<file path="config.mk">
export PLATFORM = asap7
export DESIGN_NAME = train_speed_ramp
export DESIGN_NICKNAME = d
export VERILOG_FILES = /design/src/rtl/train_speed_ramp.sv
export SDC_FILE = /design/constraint.sdc
export NUM_CORES = 1
export LEC_CHECK = 0
export BUFFER_PORTS_ARGS = -buffer_cell BUFx2_ASAP7_75t_R
export CORE_MARGIN = 1.5
export CORE_UTILIZATION = 55
export CORNER = TC
export CTS_CLUSTER_DIAMETER = 30
export DETAILED_ROUTE_END_ITERATION = 8
export PLACE_DENSITY = 0.77
export SETUP_SLACK_MARGIN = 5.0
export SYNTH_ARGS = -nofsm -noshare
export SYNTH_HDL_FRONTEND = slang
export SYNTH_SLANG_ARGS = --single-unit
</file>
<file path="constraint.sdc">
# times in ps, capacitances in fF
create_clock -name clk_100mhz -period 350 [get_ports clk_100mhz]
set_input_delay 35 -clock clk_100mhz [delete_from_list [all_inputs] [get_ports clk_100mhz]]
set_output_delay 35 -clock clk_100mhz [all_outputs]
set_load 5 [all_outputs]
</file>
<file path="src/rtl/train_speed_ramp.sv">
// Motor speed ramp: syncs the 1 kHz divider output, ramps speed one step per RAMP_MS ticks, drives PWM.
// Latency: clk_1khz rise -> ms_tick 3 cycles, step_tick -> speed 1 cycle, estop -> speed/pwm 0 in 1 cycle.
// Backpressure: none; free-running control loop, inputs are sampled every cycle.
module train_speed_ramp #(
  parameter int RAMP_MS      = 10,
  parameter int PWM_PRESCALE = 390
) (
  input  logic       clk_100mhz,
  input  logic       rst_n,
  input  logic       clk_1khz,
  input  logic [7:0] target_speed,
  input  logic       target_dir,
  input  logic       estop,
  output logic [7:0] speed,
  output logic       dir,
  output logic       pwm,
  output logic       at_target
);

  localparam int RW = (RAMP_MS > 1) ? $clog2(RAMP_MS) : 1;
  localparam int PW = (PWM_PRESCALE > 1) ? $clog2(PWM_PRESCALE) : 1;
  localparam logic [RW-1:0] RAMP_LAST = RW'(RAMP_MS - 1);
  localparam logic [PW-1:0] PRE_LAST  = PW'(PWM_PRESCALE - 1);

  typedef enum logic [2:0] {
    S_IDLE,
    S_ACCEL,
    S_DECEL,
    S_CRUISE,
    S_ESTOP
  } state_t;

  logic          sync_q1;
  logic          sync_q2;
  logic          edge_q;
  logic          ms_tick;
  logic [RW-1:0] ramp_cnt;
  logic          step_tick;
  logic [7:0]    eff;
  state_t        state_q;
  state_t        state_d;
  logic [7:0]    speed_d;
  logic          dir_d;
  logic [PW-1:0] pre_cnt;
  logic [7:0]    pwm_cnt;
  logic [7:0]    duty_reg;
  logic          pwm_wrap;

  // Synchronize the divider output and detect rising edges. The chain resets
  // high so a level that is already high after reset never looks like an edge.
  always_ff @(posedge clk_100mhz or negedge rst_n) begin
    if (!rst_n) begin
      sync_q1 <= 1'b1;
      sync_q2 <= 1'b1;
      edge_q  <= 1'b1;
      ms_tick <= 1'b0;
    end else begin
      sync_q1 <= clk_1khz;
      sync_q2 <= sync_q1;
      edge_q  <= sync_q2;
      ms_tick <= sync_q2 & ~edge_q;
    end
  end

  // Count millisecond ticks; held at zero while the emergency stop is active.
  always_ff @(posedge clk_100mhz or negedge rst_n) begin
    if (!rst_n) begin
      ramp_cnt <= '0;
    end else if (estop) begin
      ramp_cnt <= '0;
    end else if (ms_tick) begin
      if (ramp_cnt == RAMP_LAST) begin
        ramp_cnt <= '0;
      end else begin
        ramp_cnt <= ramp_cnt + 1'b1;
      end
    end
  end

  assign step_tick = ms_tick && (ramp_cnt == RAMP_LAST);

  // A pending reversal ramps toward zero first.
  assign eff = (target_dir != dir) ? 8'd0 : target_speed;

  // Ramp state, applied speed and direction registers.
  always_ff @(posedge clk_100mhz or negedge rst_n) begin
    if (!rst_n) begin
      state_q <= S_IDLE;
      speed   <= 8'd0;
      dir     <= 1'b0;
    end else begin
      state_q <= state_d;
      speed   <= speed_d;
      dir     <= dir_d;
    end
  end

  // Next-state and next-speed logic; estop overrides everything.
  always_comb begin
    state_d = state_q;
    speed_d = speed;
    dir_d   = dir;
    if (estop) begin
      state_d = S_ESTOP;
      speed_d = 8'd0;
    end else begin
      case (state_q)
        S_IDLE: begin
          if (target_dir != dir) begin
            dir_d = target_dir;
          end else if (eff != 8'd0) begin
            state_d = S_ACCEL;
          end
        end
        S_ACCEL: begin
          if (eff > speed) begin
            if (step_tick) speed_d = speed + 8'd1;
          end else if (eff < speed) begin
            state_d = S_DECEL;
          end else begin
            state_d = (speed == 8'd0) ? S_IDLE : S_CRUISE;
          end
        end
        S_DECEL: begin
          if (eff < speed) begin
            if (step_tick) speed_d = speed - 8'd1;
          end else if (eff > speed) begin
            state_d = S_ACCEL;
          end else begin
            state_d = (speed == 8'd0) ? S_IDLE : S_CRUISE;
          end
        end
        S_CRUISE: begin
          if (eff > speed) begin
            state_d = S_ACCEL;
          end else if (eff < speed) begin
            state_d = S_DECEL;
          end else if (speed == 8'd0) begin
            state_d = S_IDLE;
          end
        end
        S_ESTOP: begin
          state_d = S_IDLE;
        end
        default: begin
          state_d = S_IDLE;
        end
      endcase
    end
  end

  // Registered on-target flag.
  always_ff @(posedge clk_100mhz or negedge rst_n) begin
    if (!rst_n) begin
      at_target <= 1'b0;
    end else begin
      at_target <= (speed == target_speed) && (dir == target_dir);
    end
  end

  // PWM prescaler and 8-bit period counter.
  always_ff @(posedge clk_100mhz or negedge rst_n) begin
    if (!rst_n) begin
      pre_cnt <= '0;
      pwm_cnt <= 8'd0;
    end else if (pre_cnt == PRE_LAST) begin
      pre_cnt <= '0;
      pwm_cnt <= pwm_cnt + 8'd1;
    end else begin
      pre_cnt <= pre_cnt + 1'b1;
    end
  end

  assign pwm_wrap = (pre_cnt == PRE_LAST) && (pwm_cnt == 8'hFF);

  // Duty is only reloaded at a period boundary so a period never glitches.
  always_ff @(posedge clk_100mhz or negedge rst_n) begin
    if (!rst_n) begin
      duty_reg <= 8'd0;
    end else if (estop) begin
      duty_reg <= 8'd0;
    end else if (pwm_wrap) begin
      duty_reg <= speed;
    end
  end

  // Registered PWM compare, forced low during an emergency stop.
  always_ff @(posedge clk_100mhz or negedge rst_n) begin
    if (!rst_n) begin
      pwm <= 1'b0;
    end else if (estop) begin
      pwm <= 1'b0;
    end else begin
      pwm <= (pwm_cnt < duty_reg);
    end
  end

endmodule

</file>
==> results of run 1 <==
metal layers:
metal	track usage (%)	up-vias	share of wire [%]
M1	-	1362	-
M2	18.1	1976	35
M3	15.6	258	50
M4	2.30	27	13
M5	1.32	0	2.3
M6	0	0	0
M7	0	-	0
cell usage in the layout (no fill, tap or decap), drive strengths merged, types with 2 or more instances in the layout:
master and instances:
AO22 3, OA31 2, MAJ 2, AO32 5
OR2 10, OA22 2, OR3 7, OR4 6
NAND2 20, OA21 12, OA221 2, OAI21 10
AND2 14, BUF 81, AO221 6, AO21 15
AND3 13, OR5 4, OA211 20, DFFASRHQN 47
AOI21 3, TIEHI 47, AO211 6, XOR2 14
AND4 12, NAND3 3, AOI211 2, NOR2 21
INV 37, AND5 2, XNOR2 10
how the worst max path moves through the flow:
stage                        to  slack, ps  cells past startpoint
floorplan              speed[4]         -3                     10
global placement       speed[3]         12                      7
detailed placement     speed[0]          7                      7
CTS                 duty_reg[2]          7                      7
global route           speed[1]         -2                      7
finish                 speed[1]          7                      7
where the power goes:
group | internal [mW] | switching (mW)
sequential | 0.0993 | 0.00353
clock | 0.0210 | 0.0568
combinational | 0.0482 | 0.0610
total | 0.168 | 0.121
cell type report:
cell class / count / area share, %
inverters: 35 / 2.77
repair buffers: 75 / 11.0
multi-input cells: 233 / 47.3
well taps: 68 / 3.43
flip-flops and latches: 47 / 30.8
clock inverters: 2 / 0.353
tie cells: 47 / 3.55
clock buffers: 6 / 0.756
Yosys cell counts (6+ instances only):
library cell | count | share of area, %
AO21x1 | 14 | 2.5
OA21x2 | 12 | 2.5
NAND2x1 | 20 | 3.6
XNOR2x2 | 10 | 3.3
AND3x1 | 12 | 2.2
INVx1 | 31 | 2.8
DFFASRHQNx1 | 47 | 37
OAI21x1 | 10 | 2.4
OR3x1 | 7 | 1.3
AO211x2 | 6 | 2.9
BUFx6f | 6 | 1.8
XOR2x2 | 14 | 4.7
AND4x1 | 12 | 2.5
OR4x1 | 6 | 1.3
BUFx2 | 8 | 1.2
OR2x2 | 10 | 1.8
NOR2x1 | 21 | 3.8
OA211x2 | 19 | 4.6
AND2x2 | 14 | 2.5
stage by stage:
| stage | TNS (ps) | hold WS (ps) | instance area [um^2] | total power, mW | std cells |
|---|---|---|---|---|---|
| finish | 0 | 11.4 | 57.9 | 0.290 | 513 |
| global route | -2.53 | 10.2 | 57.9 | 0.299 | 513 |
| global placement | 0 | 40.5 | 54.9 | 0.203 | 482 |
| CTS | 0 | 11.5 | 56.1 | 0.282 | 497 |
| floorplan | -2.71 | 8.33 | 50.3 | 0.180 | 379 |
| detailed placement | 0 | 40.9 | 54.9 | 0.204 | 482 |
logic make-up (layout without fill, tap and decap cells):
kind of cell,Yosys count,in the layout
simple gates,113,113
compound gates,92,93
buf+inv,53,118
flops,47,47
xor+xnor,24,24
fa+ha+maj,3,3
other cells,1,47
worst max-delay path, delay by kind of cell, from the launching register on:
| kind | cells | cell delay [ps] |
|---|---|---|
| AO/OA/AOI/OAI | 6 | 218 |
| flip-flops | 1 | 75 |
| XOR/XNOR | 1 | 47 |
what timing repair did:
action / CTS / global route
hold buffers: 6 / 0
cloned: 1 / 0
setup buffers: 0 / 16
pin swaps: 1 / 16
hold endpoints to repair: 3 / 0
endpoints found under the setup margin: 8 / 15
gates resized for setup: 1 / 5
==> metrics, run 1 <==
crit share post-route=98.0%; via count=3,623; Fin Clk Skew=6.00 ps; GRT overflow=0; first-pass GRT wire length=1550 um; post-synthesis xor/xnor area fraction=7.98%; clock slew at reported path FFs=47 ps; reg2reg setup slack=7 ps; Crit-path slowest cell=DFFASRHQNx1; largest stage delay on the critical path=75 ps; antenna viol nets, final=0; Post-Place Worst Slack=7.46 ps; Diodes inserted=0; clk sinks=47; Pre-antenna DRT Iters=4; Leak=49.8 nW; Clock Tree Root=BUFx2; clk buf depth=2; Distinct cells, synth=45; critical path launch point type=flip-flop; complex-gate fraction of the synthesized area=24.9%; Placer Congestion=0.579; Worst Hold Class=in2reg; final wirelength=971 um; measured slew at the worst slew-check pin=212 ps; M3 WL=488 um; share of post-route cells with drive strength above 1=42.5%; Core ar.=85.8 um^2; Yosys warnings=1; TritonCTS buffer count=5; RSZ-0062 raised after global routing=yes; reg2reg end=speed[1]; crit path from=dir; fmax=2.91 GHz; Reg with most FFs=pre_cnt; cells along the critical path=XNOR2x2, OA211x2, AOI21x1, AOI221x1, OA211x2, OA211x2, AO221x1; number of global-route vias before repair=3,213; num rows=34; crit-path max FO=7; Reg area=17.8 um^2; CTS tree=built; I/O Buffers=23; 1st-iter DRT viols=168; asr flop ratio synth=100%; post-synthesis sequential element count=47; pwr/cell area=5010 nW/um^2; Required @ worst endpoint=407 ps; Starting Density=56.3%; Worst R2R Path Depth=7; worst r2r src=dir; simple-gate share of the synthesized area=22.0%; via density per instance=7.06; Avg WL per Cell=1.89 um; IO Pins=24; # fillers=477; PnR worst setup slack=6.87 ps; Hold Path Depth=3; Largest register FFs=9; post-synthesis adder-cell area fraction=0.967%; Die H=12.4 um; post-layout minimum cycle time=343 ps; endpoint class of the critical path=flip-flop; H-tree depth=2; gr usage total=7.67%; area grow syn2layout=19.9%; slew margin rel.=33.8%; Final nets=458; worst vdd rail ir drop=1600 uV; Slew Limit Fails=0; DP Wirelength=708 um; M4 routed WL=123 um; Multi-input gate area=27.4 um^2; Core Util, Final=67.5%; mapped cell area=48.3 um^2; die area=153 um^2; sequential-to-total area share from yosys stat=36.9%; critical path class=reg2reg; die width=12.4 um; largest net degree at the start of global routing=48; DR DRC count=0; Max-cap violations=0; Mapped Avg Cell Area=0.145 um^2; ys flop type=DFFASRHQNx1; worst skew pair latency=59 ps; Worst EP arrival=401 ps; Fin. Hold Viols=0; Hold Path Sink=dir; run status=complete, no violations; synthesized instance count=333; final setup fails=0; M2 Routed Length=336 um; CP most frequent cell=OA211x2; min-delay src=target_dir; largest family of logic cells by synthesized area=compound AO/OA/AOI/OAI gates
No activity file was read; power rests on OpenSTA's default activity.
==> inputs of run 2 (changes only) <==
SETUP_SLACK_MARGIN = 40.0   (was 5.0)
==> run 2 against run 1 <==
  * Fmax rose by 0.98%
  * Setup slack improved by 3.3 ps
  * Routed wire length rose by 0.21%
  * Sequential share of layout area fell by 0.28 points
  * Critical path type unchanged
  * Largest cell class unchanged
  * Largest power group unchanged
==> metrics, run 2 (synthesized netlist as in run 1, its figures left out) <==
run status=complete, no violations; number of global-route vias before repair=3,290 (+2.4%); die width=12.4 um (unchanged); Worst R2R Path Depth=9 (+2); pwr/cell area=5090 nW/um^2 (+1.6%); num rows=34 (unchanged); clk buf depth=2 (unchanged); worst vdd rail ir drop=1870 uV (+17%); fmax=2.94 GHz (+0.98%); clock slew at reported path FFs=47 ps (about the same); DP Wirelength=679 um (-4.1%); Placer Congestion=0.565 (-2.4%); Final nets=463 (+1.1%); Diodes inserted=0 (unchanged); max layer used=M5; 1st-iter DRT viols=89 (-47%); final wirelength=973 um (+0.21%); placed insts=480 (-0.41%); Fin. Hold Viols=0 (unchanged); commonest non-fill, non-tap cell in the layout=BUFx3; crit share post-route=97.1% (-0.95 points); Core Util, Final=68.1% (+0.63 points); Die H=12.4 um (unchanged); Leak=50.5 nW (+1.4%); worst skew pair latency=60 ps (about the same); Reg with most FFs=pre_cnt; critical path class=reg2reg; final total power=0.297 mW (+2.5%); Starting Density=56.3% (unchanged); Fin Clk Skew=7.14 ps (+1.14 ps); leading cell types in the layout, fill and taps excluded=50 x BUFx3, 47 x DFFASRHQNx1, 47 x TIEHIx1; area grow syn2layout=21.0%; clk sinks=47 (unchanged); first-pass GRT wire length=1560 um (+0.26%); post-layout minimum cycle time=340 ps (-3.34 ps); Worst Hold Class=in2async; reg2reg end=state_q[0]; Slew Limit Fails=0 (unchanged); via count=3,732 (+3.0%); largest net degree at the start of global routing=48 (unchanged); reg2reg setup slack=10 ps (+3 ps); measured slew at the worst slew-check pin=214 ps (+1.76 ps); Critical Path Sink=state_q[0]; gr usage total=7.65% (-0.018 points); final instance area=58.4 um^2 (+0.93%); Clock Tree Root=BUFx2; placed instance area=54.8 um^2 (about the same); Worst EP arrival=384 ps (-17 ps); Largest register FFs=9 (unchanged); share of post-route cells with drive strength above 1=43.6% (+1.1 points); DR DRC count=0 (unchanged); die area=153 um^2 (unchanged); slew margin rel.=33.2% (-0.55 points); Pre-antenna DRT Iters=4 (unchanged); non-filler instance count after layout=518 (+0.97%); M2 Routed Length=360 um (+7.1%); Max-cap violations=0 (unchanged); GRT overflow=0 (unchanged); worst r2r src=speed[4]; IO Pins=24 (unchanged); RSZ-0062 raised after global routing=yes; antenna viol nets, final=0 (unchanged); crit path from=speed[4]; M3 WL=482 um (-1.2%); Required @ worst endpoint=394 ps (-13 ps); TritonCTS buffer count=5 (unchanged); via density per instance=7.20 (+2.0%); H-tree depth=2 (unchanged); endpoint class of the critical path=flip-flop; # fillers=437 (-8.4%); M4 routed WL=105 um (-15%); CTS tree=built; Avg WL per Cell=1.88 um (-0.76%); final setup fails=0 (unchanged); Core ar.=85.8 um^2 (unchanged); crit-path max FO=4 (-3); I/O Buffers=23 (unchanged); critical path launch point type=flip-flop; final hold slack=6.29 ps (-5.15 ps)
-- run 2: cell count changes in the layout (fill, tap and decap cells not counted) --
cell | previous run | this run
BUFx6f | 4 | 1
OR2x2 | 9 | 10
INVx2 | 3 | 2
NAND2x2 | 0 | 2
INVx3 | 1 | 2
NAND2x1 | 20 | 18
BUFx3 | 42 | 50
BUFx2 | 35 | 33
AND3x4 | 1 | 2
-- run 2: worst min-delay path by stage --
stage / start / to / cells after the start
2_1_floorplan: rst_n / edge_q / 0
3_3_place_gp: clk_1khz / sync_q1 / 1
3_5_place_dp: clk_1khz / sync_q1 / 1
4_1_cts: clk_1khz / sync_q1 / 3
5_1_grt: target_dir / dir / 3
6_report: rst_n / pwm_cnt[4] / 1
-- run 2: metal layers --
layer / up-vias / GRT usage, %
M1: 1375 / -
M2: 2072 / 19.0
M3: 259 / 15.2
M4: 26 / 1.75
M5: 0 / 1.27
M6: 0 / 0
M7: - / 0
-- run 2: final cells by class --
class / count / area (um^2) / area share [%]
Clock buffer: 6 / 0.437 / 0.749
Clock inverter: 2 / 0.204 / 0.349
Inverter: 35 / 1.62 / 2.77
Multi-Input combinational cell: 235 / 27.8 / 47.6
Sequential cell: 47 / 17.8 / 30.5
Tap cell: 68 / 1.98 / 3.39
Tie cell: 47 / 2.06 / 3.52
Timing Repair Buffer: 78 / 6.49 / 11.1
-- run 2: where the power goes --
part	internal [mW]	switching, mW	total, mW
Clock	0.0210	0.0560	0.0769
Sequential	0.0993	0.00352	0.103
Combinational	0.0540	0.0633	0.117
Total	0.174	0.123	0.297
-- run 2: through the flow --
step / setup TNS, ps / worst slack (ps)
floorplan: -2.71 / -2.71
global placement: 0 / 8.63
detailed placement: 0 / 5.18
CTS: 0 / 14.4
global route: 0 / 1.26
finish: 0 / 10.2
-- run 2: what timing repair did --
item	4_1_cts	5_1_grt
setup buffers	17	6
setup endpoints to repair	20	20
endpoints found under the hold margin	2	1
gates resized for setup	4	1
pin swaps	21	12
gates cloned	2	1
hold buffers	3	1
-- run 2: worst max-delay path, stage by stage (launching register included) --
cell and delay (ps):
DFFASRHQNx1 79, BUFx3 28, AO21x1 19, OA211x2 36, OAI22x1 20, AO21x1 32, BUFx3 26, AO211x2 31
AO31x2 22, OA31x2 29
==> inputs of run 3 (changes only) <==
CORE_MARGIN = unset   (was 1.5)
HOLD_SLACK_MARGIN = 2.0   (was unset)
==> run 3 against run 2 <==
  * Cell area is 1.0% lower
  * Critical path type unchanged
  * Sequential share of layout area up 0.31 points
  * Critical endpoint is now speed[1]
  * Final cell count fell by 1.7%
  * Clock power up 7.3%
  * Combinational power fell by 8%
  * Routed wire length decreased by 3.7%
==> metrics, run 3 (synthesized netlist as in run 1, its figures left out) <==
GRT overflow=0 (unchanged); largest stage delay on the critical path=88 ps (+8 ps); slew margin rel.=33.7% (+0.51 points); M3 WL=474 um (-1.7%); clk sinks=47 (unchanged); endpoint class of the critical path=flip-flop; clk buf depth=2 (unchanged); final wirelength=937 um (-3.7%); cells along the critical path=XOR2x2, AO32x1, AOI21x1, AOI221x1, OA211x2, OA211x2, AO221x1; via density per instance=7.17 (-0.50%); Slew Limit Fails=0 (unchanged); Die H=11.4 um (-8.1%); via count=3,649 (-2.2%); final setup fails=0 (unchanged); Int Pwr=0.169 mW (-3.2%); Largest register FFs=9 (unchanged); M4 routed WL=110 um (+4.8%); measured slew at the worst slew-check pin=212 ps (-1.64 ps); Crit-path slowest cell=DFFASRHQNx1; largest net degree at the start of global routing=48 (unchanged); # fillers=429 (-1.8%); post-layout minimum cycle time=344 ps (+4.23 ps); Fin Clk Skew=9.01 ps (+1.87 ps); Post-Place Worst Slack=3.95 ps (-1.23 ps); fmax=2.91 GHz (-1.2%); Pre-antenna DRT Iters=4 (unchanged); Fin. Hold Viols=0 (unchanged); TritonCTS buffer count=5 (unchanged); CTS tree=built; Worst EP arrival=401 ps (+18 ps); CP delay by family, top=compound AO/OA/AOI/OAI gates; Final nets=454 (-1.9%); Avg WL per Cell=1.84 um (-2.0%); antenna viol nets, final=0 (unchanged); die area=129 um^2 (-16%); RSZ-0062 raised after global routing=yes; Reg with most FFs=pre_cnt; Max-cap violations=0 (unchanged); final total power=0.294 mW (-1.2%); H-tree depth=2 (unchanged); switching fraction of total power=42.6% (+1.2 points); clock share of power=28.1% (+2.2 points); NetSw=0.125 mW (+1.8%); M2 Routed Length=327 um (-9.2%); Core ar.=85.3 um^2 (-0.58%); run status=complete, no violations; clock slew at reported path FFs=53 ps (+6 ps); DR DRC count=0 (unchanged); Clock Tree Root=BUFx2; Worst Hold Class=in2async; area grow syn2layout=19.8%; I/O Buffers=23 (unchanged); leading cell types in the layout, fill and taps excluded=47 x DFFASRHQNx1, 47 x TIEHIx1, 40 x BUFx3; number of global-route vias before repair=3,252 (-1.2%); critical path class=reg2reg; Placer Congestion=0.595 (+5.4%); Diodes inserted=0 (unchanged); part of the power in registers=35.1% (+0.5 points); Gate power share=36.8% (-2.7 points); gr usage total=9.18% (+1.5 points); PnR worst setup slack=5.98 ps (-4.23 ps); worst vdd rail ir drop=1710 uV (-8.2%); share of post-route cells with drive strength above 1=42.9% (-0.70 points); Leak=48.9 nW (-3.2%); DP Wirelength=666 um (-1.8%); num rows=34 (unchanged); Starting Density=56.6% (+0.33 points); crit-path max FO=7 (+3); worst skew pair latency=62 ps (+2 ps); Required @ worst endpoint=407 ps (+13 ps); crit share post-route=98.3% (+1.2 points); IO Pins=24 (unchanged); first-pass GRT wire length=1510 um (-2.8%); Buf+Inv Stages, Crit Path=0 (-2); critical path launch point type=flip-flop; 1st-iter DRT viols=177 (+99%); CP most frequent cell=OA211x2; pwr/cell area=5080 nW/um^2 (-0.16%); die width=11.4 um (-8.1%)
-- run 3: cell types whose count changed in the layout (fill, tap and decap cells not counted), sizes merged --
cell	before	now
AND3	14	13
CKINVDC	0	1
BUF	84	75
-- run 3: per-layer routing --
metal	GRT usage, %	vias to the layer above	share of wire, %
M7	0	-	0
M6	0	0	0
M5	2.19	0	2.7
M4	2.65	32	12
M3	18.9	242	51
M2	21.0	2020	35
M1	-	1355	-
-- run 3: final timing paths --
check,startpoint,endpoint,slack (ps),cells past startpoint
hold / removal,rst_n,pre_cnt[6],6,1
setup / recovery,speed[4],speed[1],6,7
hold reg to reg,sync_q1,sync_q2,46,1
max in group asynchronous,rst_n,edge_q,260,1
setup reg to reg,speed[4],speed[1],6,7
min in group clk_100mhz,target_dir,dir,7,3
-- run 3: repair_timing --
item / CTS / global route
pin swaps: 13 / 12
hold buffers: 6 / 0
setup buffers: 11 / 4
cloned: 1 / 1
resized for setup: 3 / 2
setup endpoints to repair: 20 / 19
hold endpoints to repair: 4 / 0
-- run 3: through the flow --
step                      cell area (um^2)  hold slack, ps  setup TNS (ps)  std cells  utilization, %
after detailed placement              54.7            40.7               0        478            64.1
after floorplan                       50.7            8.33           -2.71        379               -
after CTS                             57.3            6.02               0        504            67.2
after global placement                54.7            40.6               0        478            64.1
after global routing                  57.8            4.66               0        509            67.8
final                                 57.8            6.21               0        509            67.8
-- run 3: layout make-up --
cell class / instances / area (um^2) / share of cell area [%]
Inverter: 35 / 1.63 / 2.82
Clock buffer: 5 / 0.365 / 0.630
Tap cell: 68 / 1.98 / 3.43
Timing Repair Buffer: 70 / 5.76 / 9.96
Multi-Input combinational cell: 234 / 27.7 / 47.8
Clock inverter: 3 / 0.554 / 0.958
Sequential cell: 47 / 17.8 / 30.8
Tie cell: 47 / 2.06 / 3.56
-- run 3: power groups by stage --
stage          logic, mW  registers, mW  clock network (mW)
2_1_floorplan     0.0734          0.107                   0
3_3_place_gp      0.0984          0.107                   0
3_5_place_dp      0.0985          0.107                   0
4_1_cts            0.105          0.103              0.0837
5_1_grt            0.113          0.103              0.0887
6_report           0.108          0.103              0.0825
